$ cat config.mk
export PLATFORM = ihp-sg13g2
export DESIGN_NAME = shift_unit_seq
export DESIGN_NICKNAME = d
export VERILOG_FILES = /design/src/rtl/shift_unit_seq.sv
export SDC_FILE = /design/constraint.sdc
export NUM_CORES = 1
export LEC_CHECK = 0
export ABC_AREA = 1
export BUFFER_PORTS_ARGS = -buffer_cell sg13g2_buf_2
export CORE_MARGIN = 22
export CORE_UTILIZATION = 56
export DETAILED_ROUTE_END_ITERATION = 6
export PLACE_DENSITY = 0.9
export SLEW_MARGIN = 5
export SYNTH_ARGS = -nofsm -noshare
export SYNTH_HDL_FRONTEND = slang
export SYNTH_SLANG_ARGS = --single-unit
export TNS_END_PERCENT = 50
$ cat constraint.sdc
create_clock -name clk -period 1.7 [get_ports clk]
set_input_delay 0.34 -clock clk [delete_from_list [all_inputs] [get_ports clk]]
set_output_delay 0.34 -clock clk [all_outputs]
set_load 0.01 [all_outputs]
$ cat src/rtl/shift_unit_seq.sv
// Multi-cycle 16-bit shift/rotate engine: one bit position per clock, start/done handshake.
// Optional arithmetic right shift (op 100) is compiled in only when SHIFT_ASR_EN is defined.
module shift_unit_seq (
    input  logic        clk,
    input  logic        rst,
    input  logic        start,
    input  logic [2:0]  op,
    input  logic [15:0] n,
    input  logic [15:0] value,
    output logic        busy,
    output logic        done,
    output logic [15:0] result,
    output logic        carry
);

    typedef enum logic [1:0] {
        IDLE  = 2'd0,
        SHIFT = 2'd1,
        DONE  = 2'd2
    } state_t;

    localparam logic [2:0] OP_ROR = 3'd0;
    localparam logic [2:0] OP_ROL = 3'd1;
    localparam logic [2:0] OP_LSR = 3'd2;
    localparam logic [2:0] OP_LSL = 3'd3;
    localparam logic [2:0] OP_ASR = 3'd4;

    state_t      state_q, state_d;
    logic [15:0] w_q, w_d;
    logic [3:0]  cnt_q, cnt_d;
    logic [2:0]  op_q, op_d;
    logic        c_q, c_d;
    logic [15:0] result_q, result_d;
    logic        carry_q, carry_d;
    logic [16:0] stepped;

    // Only the low nibble of the amount matters (k = n mod 16).
    logic unused_n_hi;
    assign unused_n_hi = ^n[15:4];

    function automatic logic op_supported(input logic [2:0] o);
`ifdef SHIFT_ASR_EN
        return (o <= OP_ASR);
`else
        return (o <= OP_LSL);
`endif
    endfunction

    // One-position step; returns {bit_shifted_out, new_word}.
    function automatic logic [16:0] step(input logic [2:0] o, input logic [15:0] x);
        logic [16:0] r;
        r = {1'b0, x};
        case (o)
            OP_ROR:  r = {x[0],  x[0], x[15:1]};
            OP_ROL:  r = {x[15], x[14:0], x[15]};
            OP_LSR:  r = {x[0],  1'b0, x[15:1]};
            OP_LSL:  r = {x[15], x[14:0], 1'b0};
`ifdef SHIFT_ASR_EN
            OP_ASR:  r = {x[0],  x[15], x[15:1]};
`endif
            default: r = {1'b0, x};
        endcase
        return r;
    endfunction

    always_ff @(posedge clk or posedge rst) begin
        if (rst) begin
            state_q  <= IDLE;
            w_q      <= 16'h0000;
            cnt_q    <= 4'd0;
            op_q     <= 3'd0;
            c_q      <= 1'b0;
            result_q <= 16'h0000;
            carry_q  <= 1'b0;
        end else begin
            state_q  <= state_d;
            w_q      <= w_d;
            cnt_q    <= cnt_d;
            op_q     <= op_d;
            c_q      <= c_d;
            result_q <= result_d;
            carry_q  <= carry_d;
        end
    end

    always_comb begin
        state_d  = state_q;
        w_d      = w_q;
        cnt_d    = cnt_q;
        op_d     = op_q;
        c_d      = c_q;
        result_d = result_q;
        carry_d  = carry_q;
        stepped  = step(op_q, w_q);

        case (state_q)
            IDLE: begin
                if (start) begin
                    w_d   = value;
                    cnt_d = n[3:0];
                    op_d  = op;
                    c_d   = 1'b0;
                    // Zero amount and unsupported ops finish without shifting.
                    if ((n[3:0] == 4'd0) || !op_supported(op)) begin
                        state_d  = DONE;
                        result_d = value;
                        carry_d  = 1'b0;
                    end else begin
                        state_d = SHIFT;
                    end
                end
            end
            SHIFT: begin
                w_d   = stepped[15:0];
                c_d   = stepped[16];
                cnt_d = cnt_q - 4'd1;
                if (cnt_q == 4'd1) begin
                    state_d  = DONE;
                    result_d = stepped[15:0];
                    carry_d  = stepped[16];
                end
            end
            DONE: begin
                state_d = IDLE;
            end
            default: begin
                state_d = IDLE;
            end
        endcase
    end

    assign busy   = (state_q != IDLE);
    assign done   = (state_q == DONE);
    assign result = result_q;
    assign carry  = carry_q;

endmodule

==> results of run 1 <==
==> registers in the layout, indices dropped and copies added, names as in the netlist <==
name / cells
carry: 1
cnt_q: 4
op_q: 3
result: 16
state_q: 2
w_q: 16
==> stage by stage <==
stage / utilization / hold WS, ns
after floorplan: - / 0.281
after global placement: 0.599 / 0.281
after detailed placement: 0.599 / 0.282
after CTS: 0.619 / 0.275
after global routing: 0.619 / 0.281
final: 0.619 / 0.289
==> power by group through the flow <==
stage | sequential (W) | clock (W) | combinational (W)
after global placement | 0.00227 | 0 | 0.00157
final | 0.00227 | 0.000432 | 0.00163
after global routing | 0.00231 | 0.000481 | 0.00184
after detailed placement | 0.00228 | 0 | 0.00164
after floorplan | 0.00226 | 0 | 0.00136
after CTS | 0.00227 | 0.000451 | 0.00165
==> cells in the final DEF, fill, tap and decap left out, drive strengths merged <==
| cell type | netlist | final |
|---|---|---|
| buf | 19 | 81 |
| nor2b | 3 | 3 |
| nand3b | 1 | 1 |
| nor3 | 3 | 3 |
| nand4 | 1 | 1 |
| dfrbpq | 42 | 42 |
| inv | 13 | 19 |
| a21oi | 8 | 8 |
| nand3 | 19 | 19 |
| nor2 | 59 | 59 |
| nand2b | 2 | 2 |
| o21ai | 7 | 7 |
| nand2 | 171 | 171 |
| and3 | 1 | 1 |
==> layer usage <==
layer	GRT usage	vias up
Metal1	-	1235
Metal2	0.192	1002
Metal3	0.0952	52
Metal4	0.000529	2
Metal5	0	-
==> kinds of logic after synthesis <==
logic type             count (synthesis)  synth area share
DFF                                   42             0.438
and+or+nand+nor                      260             0.441
buffers and inverters                 32            0.0916
AOI/OAI and AO/OA                     15            0.0290
==> Yosys cell counts <==
library cell  number
nand2b_1           2
nor2_2            12
nor2b_2            1
buf_4              3
inv_1             10
nor3_1             3
buf_8              6
o21ai_1            7
nand3b_1           1
buf_2              7
buf_1              1
a21oi_1            8
nand2_2           20
buf_16             2
inv_2              1
nand3_1           19
nand2_1          151
dfrbpq_1          42
and3_1             1
nor2b_1            2
nor2_1            47
nand4_1            1
inv_4              2
==> area by class of cell <==
cell class / count / area [sq um]
clock inverter: 6 / 32.7
multi-input combinational: 275 / 2210
timing repair buffer: 72 / 608
fill: 490 / 3160
inverter: 13 / 83.5
sequential: 42 / 2060
clock buffer: 9 / 131
==> critical path: stages, from the launching register on <==
cell,delay (ns)
dfrbpq_1,0.27
inv_4,0.06
nor2_2,0.15
buf_1,0.19
buf_1,0.17
nor2_1,0.07
nor2_2,0.08
nand2_1,0.07
nand2_1,0.05
==> final timing paths <==
check,startpoint,end,slack (ns),cells past startpoint
setup / recovery,state_q[0],w_q[7],0.46,8
hold / removal,op[1],op_q[1],0.29,3
setup reg to reg,state_q[0],w_q[7],0.46,8
hold reg to reg,result[14],result[14],0.29,2
max in group asynchronous,rst,result[0],0.84,4
min in group asynchronous,rst,result[2],0.44,2
==> metrics.txt, run 1 <==
worst-skew pair later-pin latency=~0.23 ns; f_max=a little over 800 MHz; Metal4 wire len=about 280 um; pins over their fanout limit=0; Yosys reg bits=42; pre-CTS WS=approximately 0.44 ns; Final Setup Violations=0; Avg WL per Cell=around 21 um; GRT Util Overall=0.0686; first-pass GRT wire length=about 14000 um; VDD IR-drop max=approximately 12 mV; CTS max path bufs=2; run status=finished clean; Well Taps=0; Cell variety after synth=23; Power Internal=between 0.002 and 0.003 W; minimum clock period=1.24 ns; Ys Warns=1; Finished Cell Area=5120 sq um; post-synthesis sequential area ratio=0.438; share of cells above drive strength 1=0.221; die width=between 100 and 150 um; area leader, netlist=dfrbpq_1; Total Wirelength=between 8000 and 9000 um; Seq pwr share=0.524; Top Layer Used=Metal5; Die Y=between 100 and 150 um; Initial Utilization=0.567; Final ANT Viol Nets=0; DRT Pass-1 Iters=4; Total Nets Final=451; Clock power frac=0.100; Ant. Diodes=0; # clock sinks=42; Fin Setup TNS=0 ns; CP Class=flip-flop to flip-flop; post-DP HPWL=around 6800 um; Metal2 wire length=between 4000 and 5000 um; top-area cell type share of the netlist area=0.438; mapped cell area=roughly 4700 sq um; Resize count post-CTS=0; slew margin rel.=0.857; Top-Level Pins=57; maxcap violations=0; final worst slack=0.464 ns; RSZ-0062 raised after global routing=false; placed cell area=just under 5000 sq um; Core Box Area=between 8000 and 9000 sq um; Reg clk slew, reported paths=roughly 0.040 ns; syn avg cell area=about 13 sq um; final hold viol count=0; Synth Net Count=387; area delta synth->final=9.05%; PwrDens=between 800 and 900 nW/um^2; setup repair bufs after CTS=0; Non-Filler Instances=417; Setup crit start kind=flip-flop; Area contributors post-synth=dfrbpq_1, nand2_1, nor2_1, nand2_2, nand3_1; DRC=0; Site Rows=24; pin count of the biggest net entering global routing=9; skew final=around 0.0046 ns; DIE AREA=between 15000 and 20000 sq um; CTS tree=built; Sw Ratio=0.344; hold buffers post-CTS=0; Gate power share=0.376; Num CTS Buffers=9; dpl cells=between 400 and 500; number of global-route vias before repair=~2300; initial antenna violation count=0; Vias/cell=5.49; DRT iter0 DRCs=around 110; GP Congestion=0.498; Via Count=2291; worst min-delay path class=input port to flip-flop; synthesized instance count=349; Slew Viols, Final=0; Worst Max-Slew Pin Slew=between 0.3 and 0.4 ns; WP data arrival=approximately 1.4 ns; Total Power=around 0.0043 W; P_sw=~0.0015 W; CP max FO=8; WP data required=around 1.8 ns; global route overflow=0; PortBufs=44; LEAKAGE=between 200 and 250 nW; Worst Setup End Kind=flip-flop; CTS H-tree depth=3; routed length on Metal3=~3500 um; fin crit share=0.727; clock root cell=buf_4
(Power assumes the default switching activity.)
==> run 2, diff against run 1 <==
- CORE_UTILIZATION: 56 -> 51
- PLACE_DENSITY: 0.9 -> 0.86
- clock period: 1.7 -> 1 ns (I/O delays scaled with it)
==> metrics.txt, run 2 (synthesis gave the netlist of run 1 again) <==
pins over their fanout limit=0 (unchanged); die width=140 um (+3.2%); slew margin rel.=0.904 (+0.0468); Num CTS Buffers=9 (unchanged); most frequent cells in the layout=nand2_1, buf_2, nor2_1; Well Taps=0 (unchanged); skew final=0.00476 ns (+0.000187 ns); routed length on Metal3=3760 um (+7.9%); commonest non-fill, non-tap cell in the layout=nand2_1; Die Y=140 um (+3.2%); CTS tree=built; Seq pwr share=0.490 (-0.034); WP data required=1.12 ns (-0.69 ns); Sw Ratio=0.342 (-0.00223); Total Nets Final=468 (+3.8%); CP Launch Point=cnt_q[0]; Top-Level Pins=57 (unchanged); Metal2 Use GR=0.181 (-0.0103); global route overflow=0 (unchanged); DRT Pass-1 Iters=4 (unchanged); placed cell area=5130 sq um (+3.6%); hold buffers post-CTS=0 (unchanged); dpl cells=410 (+2.0%); Finished Cell Area=5470 sq um (+6.9%); Core Box Area=9030 sq um (+9.1%); Via Count=2403 (+4.9%); R2R Setup Slk=0.04 ns (-0.43 ns); number of global-route vias before repair=2378 (+5.2%); maxcap violations=0 (unchanged); Worst Setup End Kind=flip-flop; LEAKAGE=251 nW (+18%); worst min-delay path class=input port to flip-flop; pin count of the biggest net entering global routing=9 (unchanged); initial antenna violation count=0 (unchanged); max incr delay on CP=0.20 ns (-0.07 ns); PwrDens=1450 nW/um^2 (+72%); delay-heaviest family, CP=simple AND/OR/NAND/NOR gates; Non-Filler Instances=434 (+4.1%); RSZ-0062 raised after global routing=true; first-pass GRT wire length=14600 um (+6.1%); CP max FO=8 (unchanged); worst-skew pair later-pin latency=0.23 ns (about the same); DRC=0 (unchanged); Slew Viols, Final=0 (unchanged); Site Rows=25 (+4.2%); # clock sinks=42 (unchanged); Reg2Reg Launch Point=cnt_q[0]; Vias/cell=5.54 (+0.78%); P_sw=0.00272 W (+82%); fin crit share=0.962 (+0.234); CTS max path bufs=2 (unchanged); Filler cells=502 (+2.4%); crit-path cells=inv_1 > nor2_2 > nand2_1 > nand2_2 > nand3_1 > buf_2 > buf_8 > nand2_1 > nand2_1; Reg clk slew, reported paths=0.05 ns (about the same); share of cells above drive strength 1=0.306 (+0.0858); CP Class=flip-flop to flip-flop; CTS H-tree depth=3 (unchanged); GR peak layer=Metal2; Gate power share=0.416 (+0.040); GRT Util Overall=0.0663 (-0.00226); Worst Max-Slew Pin Slew=0.241 ns (-0.117 ns); Worst path slowest cell=dfrbpq_2; cell mode on critical path=nand2_1; minimum clock period=0.962 ns (-0.275 ns); clock root cell=buf_4; Ant. Diodes=0 (unchanged); VDD IR-drop max=9.64 mV (-19%); Metal4 Resource Use GR=0.000482 (-0.0000472); Setup crit start kind=flip-flop; Final Setup Violations=0 (unchanged); Clock power frac=0.094 (-0.006); Worst R2R End=result[1]; grt Metal3 use=0.0945 (-0.000693); run status=finished clean; area delta synth->final=16.6%; DIE AREA=19600 sq um (+6.6%); Total Wirelength=9300 um (+7.4%); Final ANT Viol Nets=0 (unchanged); Metal2 wire length=5310 um (+8.8%); final hold viol count=0 (unchanged); Metal4 wire len=232 um (-17%); Worst path depth=9 (+1); f_max=1040 MHz (+29%); PortBufs=44 (unchanged); Avg WL per Cell=21.4 um (+3.2%); DRT iter0 DRCs=101 (-3.8%); Worst Reg2Reg Path Length in Cells=9 (+1); WP data arrival=1.08 ns (-0.27 ns); register area=2070 sq um (+0.44%); Power Internal=0.00523 W (+84%); Initial Utilization=0.520 (-0.0473); Critical Path End=result[1]; Critical path buffers and inverters=3 (unchanged); Multi-input gate area=2260 sq um (+2.4%); GP Congestion=0.518 (+4.1%); post-DP HPWL=6960 um (+3.1%)
run 2: cell type report:
cell class              instances  share of cell area
flip-flops and latches         42               0.378
clock inverters                 6             0.00597
repair buffers                 89               0.164
clock buffers                   9              0.0239
inverters                      13              0.0159
multi-input cells             275               0.413
run 2: routing by layer:
| metal | vias up | part of all wire |
|---|---|---|
| Metal5 | - | 0 |
| Metal4 | 0 | 0.025 |
| Metal3 | 58 | 0.40 |
| Metal2 | 1073 | 0.57 |
| Metal1 | 1272 | - |
run 2: repair_timing:
| item | 4_1_cts | 5_1_grt |
|---|---|---|
| pin swaps | 0 | 5 |
| gates resized for setup | 5 | 25 |
| endpoints found under the setup margin | 16 | 33 |
| setup buffers | 0 | 9 |
run 2: worst reg2reg max path: cells and delay by family, from the launching register on:
family	cells	stage delay [ns]
AND/OR/NAND/NOR	6	0.36
buffers and inverters	3	0.27
flip-flops	1	0.20
run 2: worst min-delay path by stage:
stage                from          to  slack [ns]  cells past startpoint
2_1_floorplan     op_q[1]     op_q[1]        0.28                      2
6_report            op[1]     op_q[1]        0.15                      3
3_5_place_dp   result[14]  result[14]        0.28                      2
3_3_place_gp   result[14]  result[14]        0.28                      2
4_1_cts             op[1]     op_q[1]        0.14                      3
5_1_grt             op[1]     op_q[1]        0.14                      3
run 2: power by group through the flow:
stage	logic (W)	clock network, W	registers, W
final	0.00331	0.000743	0.00390
after global routing	0.00368	0.000825	0.00397
after CTS	0.00308	0.000768	0.00388
after detailed placement	0.00304	0	0.00389
after global placement	0.00293	0	0.00385
after floorplan	0.00232	0	0.00383
run 2: metrics by stage:
step                      power, W  worst slack (ns)  TNS [ns]  hold slack (ns)   util
after detailed placement   0.00694           -0.0560    -0.491            0.282  0.568
after global placement     0.00679          -0.00396  -0.00913            0.281  0.568
after global routing       0.00848           -0.0235    -0.116            0.140  0.606
after floorplan            0.00615            0.0967         0            0.281      -
after CTS                  0.00773           0.00338         0            0.137  0.588
final                      0.00795            0.0384         0            0.153  0.606
==> run 3, diff against run 2 <==
- ABC_AREA: 1 -> not set
- CORE_UTILIZATION: 51 -> 49
- PLACE_DENSITY: 0.86 -> 0.85
==> metrics.txt, run 3 <==
number of global-route vias before repair=1912 (-20%); GRT Util Overall=0.0585 (-0.00783); Ys Warns=1 (unchanged); synthesized instance count=218 (-38%); R2R Setup Slk=-0.04 ns (-0.07 ns); WP data arrival=1.15 ns (+0.07 ns); Worst Reg2Reg Path Length in Cells=5 (-4); Ant. Diodes=0 (unchanged); crit-path cells=nor2b_2 > a21oi_2 > nor3_2 > buf_8 > mux2_2; Critical Path End=result[13]; skew final=0.00543 ns (+0.000672 ns); share of cells above drive strength 1=0.282 (-0.0249); minimum clock period=1.04 ns (+0.0749 ns); CP max FO=8 (unchanged); DRT iter0 DRCs=91 (-9.9%); Area contributors post-synth=dfrbpq_1, mux2_1, o21ai_1, nand2b_1, nand2_1; Via Count=1801 (-25%); top-area cell type share of the netlist area=0.491 (+0.0524); post-synthesis sequential area ratio=0.491 (+0.0524); GR peak layer=Metal2; DRT Pass-1 Iters=4 (unchanged); Site Rows=24 (-4.0%); Num CTS Buffers=9 (unchanged); GP Congestion=0.524 (+1.1%); Die Y=137 um (-2.5%); grt Metal3 use=0.0902 (-0.00425); first-pass GRT wire length=11800 um (-19%); hold buffers post-CTS=0 (unchanged); pin count of the biggest net entering global routing=9 (unchanged); final worst slack=-0.0364 ns (-0.0749 ns); Metal2 wire length=4240 um (-20%); failing checks=negative setup slack; DIE AREA=18600 sq um (-4.8%); syn avg cell area=19.2 sq um (+43%); delay-heaviest family, CP=simple AND/OR/NAND/NOR gates; Final Setup Violations=17 (+17); LEAKAGE=236 nW (-6.2%); fin util=0.623 (+0.0164); Synth Net Count=256 (-34%); global route overflow=0 (unchanged); Final ANT Viol Nets=0 (unchanged); register area=2060 sq um (-0.18%); Worst R2R End=result[13]; worst-skew pair later-pin latency=0.23 ns (about the same); Worst path slowest cell=nor3_2; Avg WL per Cell=24.9 um (+16%); Total Nets Final=343 (-27%); Multi-input gate area=1880 sq um (-17%); f_max=965 MHz (-7.2%); CP Class=flip-flop to flip-flop; Initial Utilization=0.502 (-0.0185); Critical path buffers and inverters=1 (-2); placed cell area=4860 sq um (-5.4%); Slew Viols, Final=0 (unchanged); Yosys reg bits=42 (unchanged); area leader, netlist=dfrbpq_1; RSZ-0062 raised after global routing=true; Worst Setup End Kind=flip-flop; slew margin rel.=0.910 (+0.00583); mapped cell area=4190 sq um (-11%); Worst Max-Slew Pin Slew=0.226 ns (-0.0146 ns); commonest non-fill, non-tap cell in the layout=buf_2; initial antenna violation count=0 (unchanged); CTS H-tree depth=3 (unchanged); run status=finished with violations; post-DP HPWL=5910 um (-15%); worst min-delay path class=input port to flip-flop; final hold viol count=0 (unchanged); fin crit share=1.04 (+0.0749); die width=137 um (-2.5%); top cells by count, synth=mux2_1, dfrbpq_1, o21ai_1; WP data required=1.11 ns (about the same); Finished Cell Area=5210 sq um (-4.9%); routed length on Metal3=3320 um (-12%); pins over their fanout limit=0 (unchanged); Total Power=0.00837 W (+5.3%); Reg clk slew, reported paths=0.05 ns (about the same); PortBufs=44 (unchanged); PwrDens=1610 nW/um^2 (+11%); # clock sinks=42 (unchanged); Setup crit start kind=flip-flop; most frequent cells in the layout=buf_2, mux2_1, dfrbpq_1; ys flop type=dfrbpq_1; Metal4 wire len=144 um (-38%); Core Box Area=8360 sq um (-7.4%); CTS max path bufs=2 (unchanged); DRC=0 (unchanged); CP Launch Point=cnt_q[0]; Reg2Reg Launch Point=cnt_q[0]; Vias/cell=5.83 (+5.3%); clock root cell=buf_4; max incr delay on CP=0.20 ns (about the same); VDD IR-drop max=10.6 mV (+9.8%); most common cell in the synthesized netlist=mux2_1; Filler cells=431 (-14%); Well Taps=0 (unchanged); Cell variety after synth=26 (+13%); Metal2 Use GR=0.151 (-0.0298); Top-Level Pins=57 (unchanged); pre-CTS WS=-0.172 ns (-0.116 ns); maxcap violations=0 (unchanged); Metal4 Resource Use GR=0 (-0.000482); Worst path depth=5 (-4); area delta synth->final=24.1%; Total Wirelength=7710 um (-17%); CTS tree=built
==> run 3: changes by cell type in the layout (fill, tap and decap cells not counted), sizes merged, moves of 2 or more <==
cell / before / now
nand2: 171 / 14
nor2: 59 / 7
mux2: 0 / 50
o21ai: 7 / 32
nand3: 19 / 1
nand2b: 2 / 17
inv: 19 / 13
a22oi: 0 / 5
buf: 98 / 101
nor3: 3 / 6
or2: 0 / 3
a221oi: 0 / 2
nor2b: 3 / 5
==> run 3: worst min-delay path by stage <==
stage          startpoint         end  depth (start not counted)
2_1_floorplan    cnt_q[3]    cnt_q[3]                          2
3_3_place_gp   result[11]  result[11]                          1
3_5_place_dp    result[6]   result[6]                          1
4_1_cts             op[1]     op_q[1]                          2
5_1_grt             op[1]     op_q[1]                          2
6_report            op[1]     op_q[1]                          2
==> run 3: worst register-to-register path: cells and delay by family, from the launching register on <==
family | cells | stage delay [ns]
buffers and inverters | 1 | 0.15
muxes | 1 | 0.18
and+or+nand+nor | 2 | 0.32
AOI/OAI and AO/OA | 1 | 0.08
DFF | 1 | 0.19
==> run 3: what timing repair did <==
| action | CTS | global route |
|---|---|---|
| pin swaps | 1 | 6 |
| gates cloned | 0 | 0 |
| resized for setup | 4 | 14 |
| endpoints found under the setup margin | 33 | 33 |
| setup buffers | 2 | 1 |
==> run 3: final cells by class <==
type                            instances  share of cell area
Clock buffer                            9              0.0251
Inverter                                7             0.00767
Sequential cell                        42               0.396
Clock inverter                          6             0.00627
Timing Repair Buffer                   92               0.203
Multi-Input combinational cell        153               0.362
==> run 3: cells by family (layout without fill, tap and decap cells) <==
| kind of cell | count (synthesis) | in the layout | synth area share |
|---|---|---|---|
| buffers and inverters | 23 | 114 | 0.0627 |
| AND/OR/NAND/NOR | 55 | 55 | 0.117 |
| multiplexers | 50 | 50 | 0.219 |
| flip-flops | 42 | 42 | 0.491 |
| AO/OA/AOI/OAI | 48 | 48 | 0.111 |
==> run 3: routing by layer <==
layer	vias up	part of all wire
Metal5	-	0
Metal4	0	0.019
Metal3	22	0.43
Metal2	806	0.55
Metal1	973	-
==> run 3: through the flow <==
step / hold WS (ns) / setup TNS (ns) / instances
3_5_place_dp: 0.312 / -2.59 / 291
3_3_place_gp: 0.308 / -2.24 / 291
5_1_grt: 0.141 / -1.14 / 309
6_report: 0.164 / -0.383 / 309
2_1_floorplan: 0.272 / 0 / 218
4_1_cts: 0.157 / -0.166 / 308
==> run 3: power breakdown <==
group,internal [W],switching [W]
sequential,0.00346,0.000395
combinational,0.00229,0.00148
clock,0.000349,0.000391
